File: config.mk
export PLATFORM = asap7
export DESIGN_NAME = scsi_initiator_flat
export DESIGN_NICKNAME = d
export VERILOG_FILES = /design/src/rtl/scsi_initiator_if.sv /design/src/rtl/scsi_initiator.sv /design/src/flat_wrapper.sv
export SDC_FILE = /design/constraint.sdc
export NUM_CORES = 1
export LEC_CHECK = 0
export ABC_CLOCK_PERIOD_IN_PS = 260
export BUFFER_PORTS_ARGS = -buffer_cell BUFx4_ASAP7_75t_R
export CAP_MARGIN = 30
export CORE_UTILIZATION = 57
export CORNER = BC
export DETAILED_ROUTE_END_ITERATION = 16
export GPL_ROUTABILITY_DRIVEN = 0
export PLACE_DENSITY_LB_ADDON = 0.08
export SYNTH_ARGS = -nofsm -noshare
export SYNTH_HDL_FRONTEND = slang
export SYNTH_SLANG_ARGS = --single-unit
File: constraint.sdc
# times in ps, capacitances in fF
create_clock -name CLK -period 260 [get_ports CLK]
set_input_delay 13 -clock CLK [delete_from_list [all_inputs] [get_ports CLK]]
set_output_delay 13 -clock CLK [all_outputs]
set_load 2 [all_outputs]
File: src/rtl/scsi_initiator_if.sv
// SCSI bus between the host initiator and the CD target. The master side drives
// selection, acknowledge, bus reset and the out data byte.
interface scsi_initiator_if;
    logic [7:0] DB_I;
    logic [7:0] DB_O;
    logic       SEL_N;
    logic       ACK_N;
    logic       RST_N;
    logic       BSY_N;
    logic       REQ_N;
    logic       MSG_N;
    logic       CD_N;
    logic       IO_N;

    modport master (
        input  DB_I, BSY_N, REQ_N, MSG_N, CD_N, IO_N,
        output DB_O, SEL_N, ACK_N, RST_N
    );

    modport slave (
        output DB_I, BSY_N, REQ_N, MSG_N, CD_N, IO_N,
        input  DB_O, SEL_N, ACK_N, RST_N
    );
endinterface

File: src/rtl/scsi_initiator.sv
// Host-side SCSI initiator: selection, bus reset and per-byte REQ/ACK handshakes,
// bridging the bus to valid/ready byte streams for the CPU-side register block.
module scsi_initiator #(
    parameter int unsigned SEL_TIMEOUT_CYC = 10740,
    parameter int unsigned RST_HOLD_CYC    = 1074,
    parameter int unsigned DATA_SETUP_CYC  = 2
) (
    input  logic             CLK,
    input  logic             RESET_N,
    scsi_initiator_if.master bus,
    input  logic             SEL_REQ,
    input  logic             BUS_RST_REQ,
    input  logic [7:0]       TX_DATA,
    input  logic             TX_VALID,
    output logic             TX_READY,
    output logic [7:0]       RX_DATA,
    output logic             RX_VALID,
    input  logic             RX_READY,
    output logic [2:0]       PHASE,
    output logic             CONNECTED,
    output logic             SEL_TIMEOUT,
    output logic             BUS_FREE,
    output logic [15:0]      BYTE_CNT
);
    typedef enum logic [3:0] {
        IDLE, BUS_RST, SEL_WAIT, SEL_REL, WAIT_REQ,
        OUT_SETUP, ACK_ASSERT, ACK_RELEASE, IN_HOLD
    } state_t;

    // SEL_N falls in cycle 1 and the timer is 0 there, so the registered timeout
    // decision is taken at timer = N-2 to land the pulse in cycle SEL_TIMEOUT_CYC.
    localparam logic [15:0] SEL_LAST   = 16'(SEL_TIMEOUT_CYC - 2);
    localparam logic [15:0] RST_LAST   = 16'(RST_HOLD_CYC - 1);
    localparam logic [15:0] SETUP_LAST = 16'(DATA_SETUP_CYC - 1);

    state_t      state, state_nxt;
    logic [15:0] timer, timer_nxt, timer_inc;
    logic [7:0]  db_o_q, db_o_nxt, rx_data_q, rx_data_nxt;
    logic        sel_n_q, sel_n_nxt, ack_n_q, ack_n_nxt, rst_n_q, rst_n_nxt;
    logic        tx_ready_q, tx_ready_nxt, rx_valid_q, rx_valid_nxt;
    logic        connected_q, connected_nxt, sel_timeout_nxt, bus_free_nxt;
    logic        sel_timeout_q, bus_free_q;
    logic [15:0] byte_cnt_q, byte_cnt_nxt;
    logic [2:0]  phase_q;
    logic        in_connection;

    assign timer_inc     = (timer == 16'hFFFF) ? timer : timer + 16'd1;
    assign in_connection = state inside {WAIT_REQ, OUT_SETUP, ACK_ASSERT, ACK_RELEASE, IN_HOLD};

    always_comb begin
        // NOTE: every signal gets a default here so no path leaves one unassigned (no latches).
        state_nxt       = state;
        timer_nxt       = timer;
        db_o_nxt        = db_o_q;
        rx_data_nxt     = rx_data_q;
        sel_n_nxt       = sel_n_q;
        ack_n_nxt       = ack_n_q;
        rst_n_nxt       = rst_n_q;
        tx_ready_nxt    = tx_ready_q;
        rx_valid_nxt    = rx_valid_q;
        connected_nxt   = connected_q;
        byte_cnt_nxt    = byte_cnt_q;
        sel_timeout_nxt = 1'b0;
        bus_free_nxt    = 1'b0;

        if (BUS_RST_REQ) begin
            state_nxt     = BUS_RST;
            timer_nxt     = '0;
            rst_n_nxt     = 1'b0;
            sel_n_nxt     = 1'b1;
            ack_n_nxt     = 1'b1;
            tx_ready_nxt  = 1'b0;
            rx_valid_nxt  = 1'b0;
            connected_nxt = 1'b0;
        end else if (in_connection && bus.BSY_N) begin
            state_nxt     = IDLE;
            sel_n_nxt     = 1'b1;
            ack_n_nxt     = 1'b1;
            tx_ready_nxt  = 1'b0;
            rx_valid_nxt  = 1'b0;
            connected_nxt = 1'b0;
            bus_free_nxt  = 1'b1;
        end else begin
            case (state)
                IDLE: if (SEL_REQ && bus.BSY_N) begin
                    state_nxt = SEL_WAIT;
                    sel_n_nxt = 1'b0;
                    timer_nxt = '0;
                end
                BUS_RST: if (timer == RST_LAST) begin
                    state_nxt = IDLE;
                    rst_n_nxt = 1'b1;
                end else begin
                    timer_nxt = timer_inc;
                end
                SEL_WAIT: if (!bus.BSY_N) begin
                    state_nxt     = SEL_REL;
                    sel_n_nxt     = 1'b1;
                    connected_nxt = 1'b1;
                    byte_cnt_nxt  = '0;
                end else if (timer == SEL_LAST) begin
                    state_nxt       = IDLE;
                    sel_n_nxt       = 1'b1;
                    sel_timeout_nxt = 1'b1;
                end else begin
                    timer_nxt = timer_inc;
                end
                SEL_REL: state_nxt = WAIT_REQ;
                WAIT_REQ: if (TX_VALID && tx_ready_q) begin
                    state_nxt    = OUT_SETUP;
                    db_o_nxt     = TX_DATA;
                    tx_ready_nxt = 1'b0;
                    timer_nxt    = '0;
                end else if (!bus.REQ_N && !bus.IO_N) begin
                    state_nxt    = IN_HOLD;
                    rx_data_nxt  = bus.DB_I;
                    rx_valid_nxt = 1'b1;
                    tx_ready_nxt = 1'b0;
                end else begin
                    tx_ready_nxt = !bus.REQ_N && bus.IO_N;
                end
                OUT_SETUP: if (timer == SETUP_LAST) begin
                    state_nxt = ACK_ASSERT;
                    ack_n_nxt = 1'b0;
                end else begin
                    timer_nxt = timer_inc;
                end
                IN_HOLD: if (RX_READY) begin
                    state_nxt    = ACK_ASSERT;
                    rx_valid_nxt = 1'b0;
                    ack_n_nxt    = 1'b0;
                end
                ACK_ASSERT: if (bus.REQ_N) begin
                    state_nxt    = ACK_RELEASE;
                    ack_n_nxt    = 1'b1;
                    byte_cnt_nxt = byte_cnt_q + 16'd1;
                end
                ACK_RELEASE: state_nxt = WAIT_REQ;
                default: state_nxt = IDLE;
            endcase
        end
    end

    always_ff @(posedge CLK) begin
        if (!RESET_N) begin
            state         <= IDLE;
            timer         <= '0;
            db_o_q        <= '0;
            rx_data_q     <= '0;
            sel_n_q       <= 1'b1;
            ack_n_q       <= 1'b1;
            rst_n_q       <= 1'b1;
            tx_ready_q    <= 1'b0;
            rx_valid_q    <= 1'b0;
            connected_q   <= 1'b0;
            sel_timeout_q <= 1'b0;
            bus_free_q    <= 1'b0;
            byte_cnt_q    <= '0;
            phase_q       <= '0;
        end else begin
            // NOTE: non-blocking so every register updates from pre-edge values.
            state         <= state_nxt;
            timer         <= timer_nxt;
            db_o_q        <= db_o_nxt;
            rx_data_q     <= rx_data_nxt;
            sel_n_q       <= sel_n_nxt;
            ack_n_q       <= ack_n_nxt;
            rst_n_q       <= rst_n_nxt;
            tx_ready_q    <= tx_ready_nxt;
            rx_valid_q    <= rx_valid_nxt;
            connected_q   <= connected_nxt;
            sel_timeout_q <= sel_timeout_nxt;
            bus_free_q    <= bus_free_nxt;
            byte_cnt_q    <= byte_cnt_nxt;
            phase_q       <= {~bus.MSG_N, ~bus.CD_N, ~bus.IO_N};
        end
    end

    assign bus.DB_O    = db_o_q;
    assign bus.SEL_N   = sel_n_q;
    assign bus.ACK_N   = ack_n_q;
    assign bus.RST_N   = rst_n_q;
    assign TX_READY    = tx_ready_q;
    assign RX_DATA     = rx_data_q;
    assign RX_VALID    = rx_valid_q;
    assign PHASE       = phase_q;
    assign CONNECTED   = connected_q;
    assign SEL_TIMEOUT = sel_timeout_q;
    assign BUS_FREE    = bus_free_q;
    assign BYTE_CNT    = byte_cnt_q;
endmodule
File: src/flat_wrapper.sv
// flat-port wrapper written by rule: the top's interface ports become plain ports
module scsi_initiator_flat 
#(
    parameter int unsigned SEL_TIMEOUT_CYC = 10740,
    parameter int unsigned RST_HOLD_CYC    = 1074,
    parameter int unsigned DATA_SETUP_CYC  = 2
)
  (CLK, RESET_N, SEL_REQ, BUS_RST_REQ, TX_DATA, TX_VALID, TX_READY, RX_DATA, RX_VALID, RX_READY, PHASE, CONNECTED, SEL_TIMEOUT, BUS_FREE, BYTE_CNT, bus_DB_I, bus_BSY_N, bus_REQ_N, bus_MSG_N, bus_CD_N, bus_IO_N, bus_DB_O, bus_SEL_N, bus_ACK_N, bus_RST_N);
  scsi_initiator_if bus_i ();
  input  logic CLK;
  input  logic RESET_N;
  input  logic SEL_REQ;
  input  logic BUS_RST_REQ;
  input  logic [7:0] TX_DATA;
  input  logic TX_VALID;
  output logic TX_READY;
  output logic [7:0] RX_DATA;
  output logic RX_VALID;
  input  logic RX_READY;
  output logic [2:0] PHASE;
  output logic CONNECTED;
  output logic SEL_TIMEOUT;
  output logic BUS_FREE;
  output logic [15:0] BYTE_CNT;
  input wire logic [$bits(bus_i.DB_I)-1:0] bus_DB_I;
  input wire logic [$bits(bus_i.BSY_N)-1:0] bus_BSY_N;
  input wire logic [$bits(bus_i.REQ_N)-1:0] bus_REQ_N;
  input wire logic [$bits(bus_i.MSG_N)-1:0] bus_MSG_N;
  input wire logic [$bits(bus_i.CD_N)-1:0] bus_CD_N;
  input wire logic [$bits(bus_i.IO_N)-1:0] bus_IO_N;
  output wire logic [$bits(bus_i.DB_O)-1:0] bus_DB_O;
  output wire logic [$bits(bus_i.SEL_N)-1:0] bus_SEL_N;
  output wire logic [$bits(bus_i.ACK_N)-1:0] bus_ACK_N;
  output wire logic [$bits(bus_i.RST_N)-1:0] bus_RST_N;
  assign bus_i.DB_I = bus_DB_I;
  assign bus_i.BSY_N = bus_BSY_N;
  assign bus_i.REQ_N = bus_REQ_N;
  assign bus_i.MSG_N = bus_MSG_N;
  assign bus_i.CD_N = bus_CD_N;
  assign bus_i.IO_N = bus_IO_N;
  assign bus_DB_O = bus_i.DB_O;
  assign bus_SEL_N = bus_i.SEL_N;
  assign bus_ACK_N = bus_i.ACK_N;
  assign bus_RST_N = bus_i.RST_N;
  scsi_initiator #(.SEL_TIMEOUT_CYC(SEL_TIMEOUT_CYC), .RST_HOLD_CYC(RST_HOLD_CYC), .DATA_SETUP_CYC(DATA_SETUP_CYC)) u_core (.CLK(CLK), .RESET_N(RESET_N), .bus(bus_i), .SEL_REQ(SEL_REQ), .BUS_RST_REQ(BUS_RST_REQ), .TX_DATA(TX_DATA), .TX_VALID(TX_VALID), .TX_READY(TX_READY), .RX_DATA(RX_DATA), .RX_VALID(RX_VALID), .RX_READY(RX_READY), .PHASE(PHASE), .CONNECTED(CONNECTED), .SEL_TIMEOUT(SEL_TIMEOUT), .BUS_FREE(BUS_FREE), .BYTE_CNT(BYTE_CNT));
endmodule
==> key figures, run 1 <==
Run status
  • Status: finished, final reports clean

Final layout
  • Fin cells: 608
  • Area delta synth->final: 28.8%
  • Most frequent cells in the layout: 69 x BUFx4, 63 x DFFHQNx1, 62 x INVx1, 54 x BUFx2, 37 x NAND2x1
  • N_diodes: 0
  • Utilization after layout: 76.3%
  • Fillers: 443
  • Commonest non-fill, non-tap cell in the layout: BUFx4
  • Share of post-route cells with drive strength above 1: 42.2%
  • Nets: 562

Timing
  • Final Critical Period: 245 ps
  • RSZ-0062 raised after global routing: false
  • Final hold violation count: 0
  • Fmax: 4.08 GHz
  • Slew Viols, Final: 0
  • Post-route clock period utilization: 94.3%
  • Worst clock skew: 4.53 ps
  • Final count of negative-setup-slack endpoints: 0
  • Max_slew headroom: 77.6%
  • Post-Route Setup TNS: 0 ps
  • Fin worst setup slack: 14.7 ps
  • Least-Margin Pin Slew: 71.6 ps

Synth
  • Syn_nets: 438
  • Area leader, netlist: DFFHQNx1
  • Async SR Flop Fraction: 0%
  • Yosys top cell area share: 36.0%
  • Top FF cell, synth: DFFHQNx1
  • Synth Register Bits: 63
  • Ys Warns: 1
  • Ranking of synthesized cells by area: DFFHQNx1 36%, NAND2x1 6.3%, OA211x2 5.7%
  • Syn avg cell area: 0.124 sq um
  • Synthesized area: 51.1 sq um
  • Post-synthesis cell type count: 35
  • Mapped Cells: 411
  • Sequential-to-total area share from yosys stat: 36.0%

Setup path
  • CP Capture Type: register
  • CP max FO: 5
  • CP max-delay cell: DFFHQNx1
  • Worst Path Required: 293 ps
  • Crit path DAT: 278 ps
  • CP Cell Sequence: OR5x1 > OR4x1 > OR3x1 > OR5x1 > OR3x1 > AOI221x1
  • Critical Path Source Type: register
  • R2R cell count: 6
  • Worst R2R Setup Slack: 15 ps
  • Delay-heaviest family, CP: simple AND/OR/NAND/NOR gates
  • FF-to-FF Start: u_core.BYTE_CNT[3]$_SDFFE_PN0P_
  • Worst R2R End: u_core.BYTE_CNT[15]$_SDFFE_PN0P_
  • Largest stage delay, worst path: 50 ps
  • WS Path Type: register to register
  • Bufs and invs on worst path: 0

Placed design
  • Port-buffer cells: 69
  • Post-Place Cells: 548
  • Pre-CTS WS: 21.7 ps
  • Post-DP HPWL: 775 um

Floorplanning
  • Die X: 11.5 um
  • Cell Rows: 34
  • Die Span Y: 11.5 um
  • Core ar.: 86.3 sq um
  • Initial core utilization: 59.2%
  • Die area: 131 sq um
  • Io pins: 70

Clock tree
  • CTS resizes: 0
  • Post-CTS Setup Inserts: 0
  • Worst-path clk slew: 25 ps
  • CTS sink cnt: 63
  • CTS Hold Bufs: 29
  • CTS tree: built
  • Clock root cell: BUFx2
  • Htree depth: 3
  • Clk Latency, worst-skew pair: 47 ps
  • CTS max path bufs: 2
  • Inserted Clock Buffers: 9

Hold path
  • Worst Hold Depth: 3
  • Hold/Removal Path Class: input port to register
  • WHS Endpoint: u_core.RX_DATA[3]$_SDFFE_PN0P_
  • Hold path startpoint: bus_DB_I[3]

Run
  • Max cap viols: 0

Global routing
  • Largest net degree at the start of global routing: 23
  • Total global routing overflow: 0
  • Overall routing resource usage: 9.89%
  • First-pass GRT wire length: 1.75 mm
  • Vias in the first global route: 3926

Route
  • Drc violations: 0
  • DR pass1 iterations: 3
  • Via count: 4161
  • Initial DRC count: 101
  • WL/cell: 1.76 um
  • Antenna Violating Nets Remaining: 0
  • Via-to-Cell Ratio: 6.84
  • Routed wire length: 1.07 mm

Power and ir drop
  • Max IR drop VDD: 4460 uV
  • Pwr Total: 892 uW
  • Pleak: 43.6 nW
  • Pwr dens: 13600 nW/um^2
-- tightest hold or removal path, stage by stage --
cell     delay (ps)
BUFx2            11
BUFx4            17
OA211x2          21
-- sequential cells by signal, summed over array words and instances (netlist names), 3 cells and up --
signal,count
u_core.BYTE_CNT,16
u_core.PHASE,3
u_core.RX_DATA,8
u_core.bus.DB_O,8
u_core.state,4
u_core.timer,16
-- cells by family after synthesis --
family                 after synthesis  share of synthesized area [%]
XOR/XNOR                             3                          0.942
flip-flops                          63                           36.0
buffers and inverters               87                           9.33
AO/OA/AOI/OAI                       86                           21.3
AND/OR/NAND/NOR                    172                           32.5
-- cell type report --
cell class	count	area (sq um)	share of cell area (%)
inverters	64	2.83	4.30
clock buffers	14	2.07	3.15
clock inverters	2	0.146	0.222
flip-flops and latches	63	18.4	27.9
well taps	68	1.98	3.01
multi-input cells	261	27.9	42.5
repair buffers	136	12.4	18.9
-- how the worst max path moves through the flow --
| stage | from | endpoint | cells past startpoint | slack [ps] |
|---|---|---|---|---|
| after global routing | u_core.timer[2]$_SDFFE_PP0P_ | u_core.timer[10]$_SDFFE_PP0P_ | 7 | 8 |
| final | u_core.BYTE_CNT[3]$_SDFFE_PN0P_ | u_core.BYTE_CNT[15]$_SDFFE_PN0P_ | 6 | 15 |
| after global placement | u_core.BYTE_CNT[3]$_SDFFE_PN0P_ | u_core.BYTE_CNT[15]$_SDFFE_PN0P_ | 6 | 24 |
| after floorplan | u_core.state[3]$_SDFFE_PP0P_ | u_core.BYTE_CNT[11]$_SDFFE_PN0P_ | 7 | 22 |
| after CTS | u_core.BYTE_CNT[3]$_SDFFE_PN0P_ | u_core.BYTE_CNT[15]$_SDFFE_PN0P_ | 6 | 15 |
| after detailed placement | u_core.state[2]$_SDFFE_PP0P_ | u_core.timer[3]$_SDFFE_PP0P_ | 7 | 22 |
-- report_power, final --
part	switching [mW]	internal, mW	total, mW	leakage (nW)
logic	0.0843	0.0832	0.168	31.4
registers	0.00556	0.369	0.374	10.3
clock network	0.142	0.208	0.351	1.90
total	0.232	0.660	0.892	43.6
-- through the flow --
step	hold slack, ps	cell area [sq um]
floorplan	9.40	51.1
global placement	26.4	60.3
detailed placement	26.5	60.3
CTS	0.630	64.7
global route	0.0720	65.8
finish	2.83	65.8
-- synth_stat cells (2+ instances only) --
| cell | number |
|---|---|
| BUFx3 | 5 |
| AO21x1 | 11 |
| OA31x2 | 2 |
| AOI211x1 | 3 |
| INVx1 | 62 |
| AO32x1 | 5 |
| AOI221x1 | 8 |
| AND4x1 | 9 |
| DFFHQNx1 | 63 |
| OR3x1 | 29 |
| OA21x2 | 9 |
| INVx2 | 2 |
| AND2x2 | 13 |
| BUFx2 | 15 |
| NAND2x1 | 37 |
| OR2x2 | 9 |
| AOI21x1 | 8 |
| NOR2x1 | 11 |
| XNOR2x2 | 3 |
| AND4x2 | 4 |
| OR4x2 | 7 |
| AND5x1 | 5 |
| AO221x1 | 2 |
| OR5x1 | 6 |
| NOR3x1 | 6 |
| AND3x1 | 17 |
| BUFx6f | 2 |
| OAI21x1 | 11 |
| OA211x2 | 25 |
| OR4x1 | 17 |
-- per-layer routing --
metal	routed length (um)	GRT usage [%]	up-vias
M7	0	0	-
M4	93	3.28	57
M2	397	21.9	2157
M5	51	3.08	2
M6	0	0	0
M1	-	-	1706
M3	530	19.9	239
Note: power is estimated with default switching activity, not from simulation.
==> run 2, diff against run 1 <==
CORE_UTILIZATION = 49   (was 57)
==> run 2 against run 1 <==
Effect of this change: sequential power hardly changed; register-to-register slack got worse by 2 ps; fmax fell by 0.99%; combinational power hardly changed; first-iteration DRC count grew 39%; sequential cell count unchanged; power down 1.1%; worst hold slack better by 0.092 ps; clock skew shrank 0.67 ps; clock power down 3%; critical path depth is 2 higher; sequential share of layout area shrank 0.13 points; critical path type unchanged; largest cell class unchanged; largest power group unchanged.
==> key figures, run 2 (synthesized netlist as in run 1, its figures left out) <==
Setup path
  • FF-to-FF Start: u_core.state[2]$_SDFFE_PP0P_
  • CP Cell Sequence: NAND2x1 > OR3x1 > AOI21x1 > BUFx3 > OR3x2 > BUFx3 > OR4x2 > AOI21x1
  • CP Capture Type: register
  • Worst Path Required: 294 ps (about the same)
  • CP max FO: 11 (+6)
  • CP max-delay cell: DFFHQNx2
  • Worst R2R Setup Slack: 12 ps (-2 ps)
  • Crit path DAT: 282 ps (+4 ps)
  • Bufs and invs on worst path: 2 (+2)
  • WS Path Type: register to register
  • Critical Path Source Type: register
  • Delay-heaviest family, CP: simple AND/OR/NAND/NOR gates
  • Worst R2R End: u_core.BYTE_CNT[13]$_SDFFE_PN0P_
  • R2R cell count: 8 (+2)
  • Largest stage delay, worst path: 61 ps (+11 ps)

Route
  • DR pass1 iterations: 4 (+1)
  • WL/cell: 1.80 um (+2.2%)
  • Via-to-Cell Ratio: 6.73 (-1.6%)
  • Via count: 4160 (-0.024%)
  • Routed wire length: 1.11 mm (+3.9%)
  • Drc violations: 0 (unchanged)
  • Initial DRC count: 140 (+39%)
  • Antenna Violating Nets Remaining: 0 (unchanged)

Placed design
  • Port-buffer cells: 69 (unchanged)
  • Post-DP HPWL: 805 um (+4.0%)

Final layout
  • N_diodes: 0 (unchanged)
  • Commonest non-fill, non-tap cell in the layout: BUFx4
  • Area delta synth->final: 29.5%
  • Share of post-route cells with drive strength above 1: 42.8% (+0.61 points)
  • Nets: 566 (+0.71%)
  • Most frequent cells in the layout: 69 x BUFx4, 62 x INVx1, 62 x DFFHQNx1, 57 x BUFx2, 37 x NAND2x1
  • Fillers: 559 (+26%)

Floorplanning
  • Io pins: 70 (unchanged)
  • Core ar.: 101 sq um (+18%)
  • Die Span Y: 12.2 um (+6.5%)
  • Die area: 149 sq um (+13%)
  • Cell Rows: 37 (+8.8%)
  • Die X: 12.2 um (+6.5%)
  • Initial core utilization: 50.4% (-8.9 points)

Clock tree
  • Post-CTS Setup Inserts: 0 (unchanged)
  • Clock root cell: BUFx2
  • CTS max path bufs: 2 (unchanged)
  • Inserted Clock Buffers: 9 (unchanged)
  • CTS tree: built
  • CTS sink cnt: 63 (unchanged)
  • Clk Latency, worst-skew pair: 47 ps (about the same)
  • Worst-path clk slew: 26 ps (about the same)
  • Htree depth: 3 (unchanged)

Hold path
  • Hold/Removal Path Class: input port to register
  • Hold path startpoint: TX_VALID
  • WHS Endpoint: u_core.TX_READY$_SDFFE_PP0P_
  • Worst Hold Depth: 5 (+2)

Timing
  • Final Critical Period: 248 ps (+2.44 ps)
  • RSZ-0062 raised after global routing: false
  • Worst clock skew: 3.86 ps (-0.665 ps)
  • Least-Margin Pin Slew: 71.2 ps (-0.421 ps)
  • Final hold violation count: 0 (unchanged)
  • Fmax: 4.04 GHz (-0.99%)
  • Final count of negative-setup-slack endpoints: 0 (unchanged)
  • Post-Route Setup TNS: 0 ps (unchanged)
  • Max_slew headroom: 77.8% (+0.13 points)
  • Post-route clock period utilization: 95.3% (+0.94 points)
  • Slew Viols, Final: 0 (unchanged)

Power and ir drop
  • Pwr dens: 13300 nW/um^2 (-1.7%)
  • Pleak: 43.7 nW (+0.18%)
  • Max IR drop VDD: 6150 uV (+38%)
  • Pwr Total: 882 uW (-1.1%)

Global routing
  • Total global routing overflow: 0 (unchanged)
  • Vias in the first global route: 4082 (+4.0%)
  • Overall routing resource usage: 9.03% (-0.85 points)
  • Largest net degree at the start of global routing: 23 (unchanged)
  • First-pass GRT wire length: 1.79 mm (+2.2%)

Run
  • Max cap viols: 0 (unchanged)

Run status
  • Status: finished, final reports clean
## run 2: worst max path at each step
stage,from,end,depth (start not counted)
6_report,u_core.state[2]$_SDFFE_PP0P_,u_core.BYTE_CNT[13]$_SDFFE_PN0P_,8
5_1_grt,u_core.state[2]$_SDFFE_PP0P_,u_core.BYTE_CNT[13]$_SDFFE_PN0P_,8
4_1_cts,u_core.state[2]$_SDFFE_PP0P_,u_core.timer[7]$_SDFFE_PP0P_,7
3_5_place_dp,u_core.state[2]$_SDFFE_PP0P_,u_core.BYTE_CNT[9]$_SDFFE_PN0P_,7
3_3_place_gp,u_core.state[2]$_SDFFE_PP0P_,u_core.BYTE_CNT[9]$_SDFFE_PN0P_,7
2_1_floorplan,u_core.state[3]$_SDFFE_PP0P_,u_core.BYTE_CNT[11]$_SDFFE_PN0P_,7
## run 2: final cells by class
| type | instances | area [sq um] | area share, % |
|---|---|---|---|
| Multi-Input combinational cell | 261 | 27.9 | 42.2 |
| Timing Repair Buffer | 140 | 12.7 | 19.2 |
| Inverter | 64 | 2.83 | 4.28 |
| Tap cell | 74 | 2.16 | 3.26 |
| Clock buffer | 14 | 2.00 | 3.02 |
| Clock inverter | 2 | 0.146 | 0.221 |
| Sequential cell | 63 | 18.4 | 27.8 |
## run 2: timing repair
| item | CTS | global route |
|---|---|---|
| setup endpoints to repair | 0 | 2 |
| endpoints found under the hold margin | 26 | 13 |
| resized for setup | 0 | 1 |
| hold buffers | 35 | 13 |
## run 2: worst min-delay path: cells and delay by family
kind                   cells  cell delay (ps)
buffers and inverters      1               15
AOI/OAI and AO/OA          1                5
and+or+nand+nor            3               29
## run 2: per-stage QoR
step	hold slack [ps]	instances	instance area, sq um	worst slack, ps	util, %
2_1_floorplan	9.40	411	51.1	22.2	-
3_3_place_gp	26.3	554	60.5	18.4	59.6
3_5_place_dp	26.5	554	60.5	13.4	59.6
4_1_cts	0.0114	605	65.2	6.86	64.2
5_1_grt	0.570	618	66.1	5.40	65.2
6_report	2.92	618	66.1	12.3	65.2
## run 2: layer usage
layer / vias to the layer above / wire length (um) / GRT usage (%)
M5: 0 / 47 / 3.26
M2: 2191 / 434 / 20.2
M4: 54 / 88 / 2.33
M3: 201 / 544 / 18.2
M1: 1714 / - / -
M6: 0 / 0 / 0
M7: - / 0 / 0
## run 2: power by group
part	switching [mW]	internal [mW]
sequential	0.00568	0.369
combinational	0.0850	0.0830
clock	0.144	0.196
==> run 3, diff against run 2 <==
SETUP_SLACK_MARGIN = 50.0   (was default)
==> run 3 against run 2 <==
Effect of this change: combinational power up 34%; design area rose by 10%; routed wire length increased by 9.8%; largest cell class unchanged; power rose by 7.5%; setup slack improved by 17 ps; non-clock buffer count grew 53; sequential power barely moved; register-to-register slack gained 17 ps; utilization increased by 6.6 points.
==> key figures, run 3 (synthesized netlist as in run 1, its figures left out) <==
Global routing
  • First-pass GRT wire length: 1.96 mm (+9.6%)
  • M4 Resource Use GR: 2.99% (+0.67 points)
  • Total global routing overflow: 0 (unchanged)
  • Busiest grt layer: M2
  • Overall routing resource usage: 9.92% (+0.89 points)
  • M3 Use GR: 20.3% (+2.1 points)
  • M2 global-route usage: 22.0% (+1.8 points)
  • Largest net degree at the start of global routing: 24 (+4.3%)
  • Vias in the first global route: 4237 (+3.8%)

Clock tree
  • Htree depth: 3 (unchanged)
  • Clk Latency, worst-skew pair: 47 ps (about the same)
  • Inserted Clock Buffers: 9 (unchanged)
  • Clock root cell: BUFx2
  • CTS sink cnt: 63 (unchanged)
  • CTS tree: built
  • Worst-path clk slew: 23 ps (-2 ps)
  • CTS max path bufs: 2 (unchanged)

Timing
  • Max_slew headroom: 79.1% (+1.4 points)
  • Post-Route Setup TNS: 0 ps (unchanged)
  • Final Critical Period: 230 ps (-17.5 ps)
  • Slew Viols, Final: 0 (unchanged)
  • RSZ-0062 raised after global routing: true
  • Hold WS: 4.21 ps (+1.29 ps)
  • Post-route clock period utilization: 88.6% (-6.7 points)
  • Fmax: 4.34 GHz (+7.6%)
  • Worst clock skew: 3.51 ps (-0.349 ps)
  • Final count of negative-setup-slack endpoints: 0 (unchanged)
  • Least-Margin Pin Slew: 66.9 ps (-4.32 ps)
  • Final hold violation count: 0 (unchanged)

Route
  • DR pass1 iterations: 4 (unchanged)
  • Drc violations: 0 (unchanged)
  • Via-to-Cell Ratio: 6.73 (about the same)
  • Routed wire length: 1.22 mm (+9.8%)
  • Antenna Violating Nets Remaining: 0 (unchanged)
  • Initial DRC count: 114 (-19%)
  • WL/cell: 1.82 um (+0.96%)
  • Via count: 4520 (+8.7%)

Final layout
  • N_diodes: 0 (unchanged)
  • Multi-input logic area: 28.7 sq um (+2.8%)
  • Nets: 620 (+9.5%)
  • Most frequent cells in the layout: 69 x BUFx4, 61 x INVx1, 60 x BUFx2, 54 x DFFHQNx1, 52 x BUFx3
  • Area delta synth->final: 42.6%
  • Fin cells: 672 (+8.7%)
  • Share of post-route cells with drive strength above 1: 51.5% (+8.7 points)
  • Commonest non-fill, non-tap cell in the layout: BUFx4
  • Utilization after layout: 71.8% (+6.6 points)
  • Fillers: 519 (-7.2%)
  • Reg area: 18.5 sq um (+0.63%)

Power and ir drop
  • Pwr dens: 13000 nW/um^2 (-2.4%)
  • Max IR drop VDD: 8630 uV (+40%)
  • Pleak: 53.1 nW (+22%)
  • Pwr Total: 948 uW (+7.5%)

Floorplanning
  • Core ar.: 101 sq um (unchanged)
  • Die area: 149 sq um (unchanged)
  • Die X: 12.2 um (unchanged)
  • Initial core utilization: 50.4% (unchanged)
  • Io pins: 70 (unchanged)
  • Cell Rows: 37 (unchanged)
  • Die Span Y: 12.2 um (unchanged)

Setup path
  • CP max FO: 7 (-4)
  • Critical Path Source Type: register
  • CP max-delay cell: DFFHQNx2
  • WS Path Type: register to register
  • Delay-heaviest family, CP: simple AND/OR/NAND/NOR gates
  • CP Cell Sequence: BUFx4f > AND4x2 > AO221x1 > OR3x2 > BUFx6f > OR5x1 > AOI221x1
  • Crit path DAT: 264 ps (-18 ps)
  • Worst Path Required: 294 ps (about the same)
  • Largest stage delay, worst path: 56 ps (-6 ps)
  • Bufs and invs on worst path: 2 (unchanged)
  • CP Capture Type: register
  • Worst R2R Setup Slack: 30 ps (+17 ps)

Run
  • Max cap viols: 0 (unchanged)

Placed design
  • Post-DP HPWL: 800 um (-0.67%)
  • Post-Place Cells: 558 (+0.72%)
  • Port-buffer cells: 69 (unchanged)

Run status
  • Status: finished, final reports clean

Hold path
  • Hold/Removal Path Class: input port to register
==> run 3: path summary, 6_finish.rpt <==
kind / cells past startpoint / from / to
worst max-delay path: 7 / u_core.state[1]$_SDFFE_PP0P_ / u_core.timer[7]$_SDFFE_PP0P_
worst min-delay path: 5 / TX_VALID / u_core.TX_READY$_SDFFE_PP0P_
worst min register to register: 2 / u_core.RX_VALID$_SDFFE_PP0P_ / u_core.RX_VALID$_SDFFE_PP0P_
worst max register to register: 7 / u_core.state[1]$_SDFFE_PP0P_ / u_core.timer[7]$_SDFFE_PP0P_
==> run 3: worst register-to-register path, stage delays in order, from the launching register on <==
cell and delay (ps):
DFFHQNx2 56, BUFx4f 23, AND4x2 19, AO221x1 26, OR3x2 31, BUFx6f 18
OR5x1 36, AOI221x1 11
==> run 3: layout make-up <==
| cell class | instances | share of cell area [%] |
|---|---|---|
| Sequential cell | 63 | 25.4 |
| Clock inverter | 2 | 0.200 |
| Clock buffer | 14 | 2.84 |
| Multi-Input combinational cell | 262 | 39.4 |
| Timing Repair Buffer | 193 | 25.2 |
| Inverter | 64 | 3.92 |
| Tap cell | 74 | 2.96 |
==> run 3: repair_timing <==
action | in CTS | in global routing
gates cloned | 4 | 0
setup endpoints to repair | 55 | 54
hold buffers | 33 | 16
pin swaps | 42 | 16
hold endpoints to repair | 25 | 16
setup buffers | 35 | 10
gates resized for setup | 42 | 6
==> run 3: metrics by stage <==
stage / instance area, sq um / worst slack (ps)
after global placement: 61.1 / 22.5
after global routing: 72.8 / 25.6
final: 72.8 / 29.7
after CTS: 70.5 / 32.0
after detailed placement: 61.1 / 21.1
after floorplan: 51.8 / 27.1
==> run 3: where the power goes <==
group	internal (mW)	total, mW	switching [mW]	leakage, nW
Combinational	0.125	0.225	0.0999	40.5
Clock	0.208	0.348	0.140	1.90
Sequential	0.369	0.375	0.00571	10.7
Total	0.703	0.948	0.246	53.1
==> run 3: layer usage <==
metal	share of wire, %	wire [um]
M5	2.6	32
M4	8.2	100
M2	38	470
M6	0	0
M7	0	0
M3	51	620
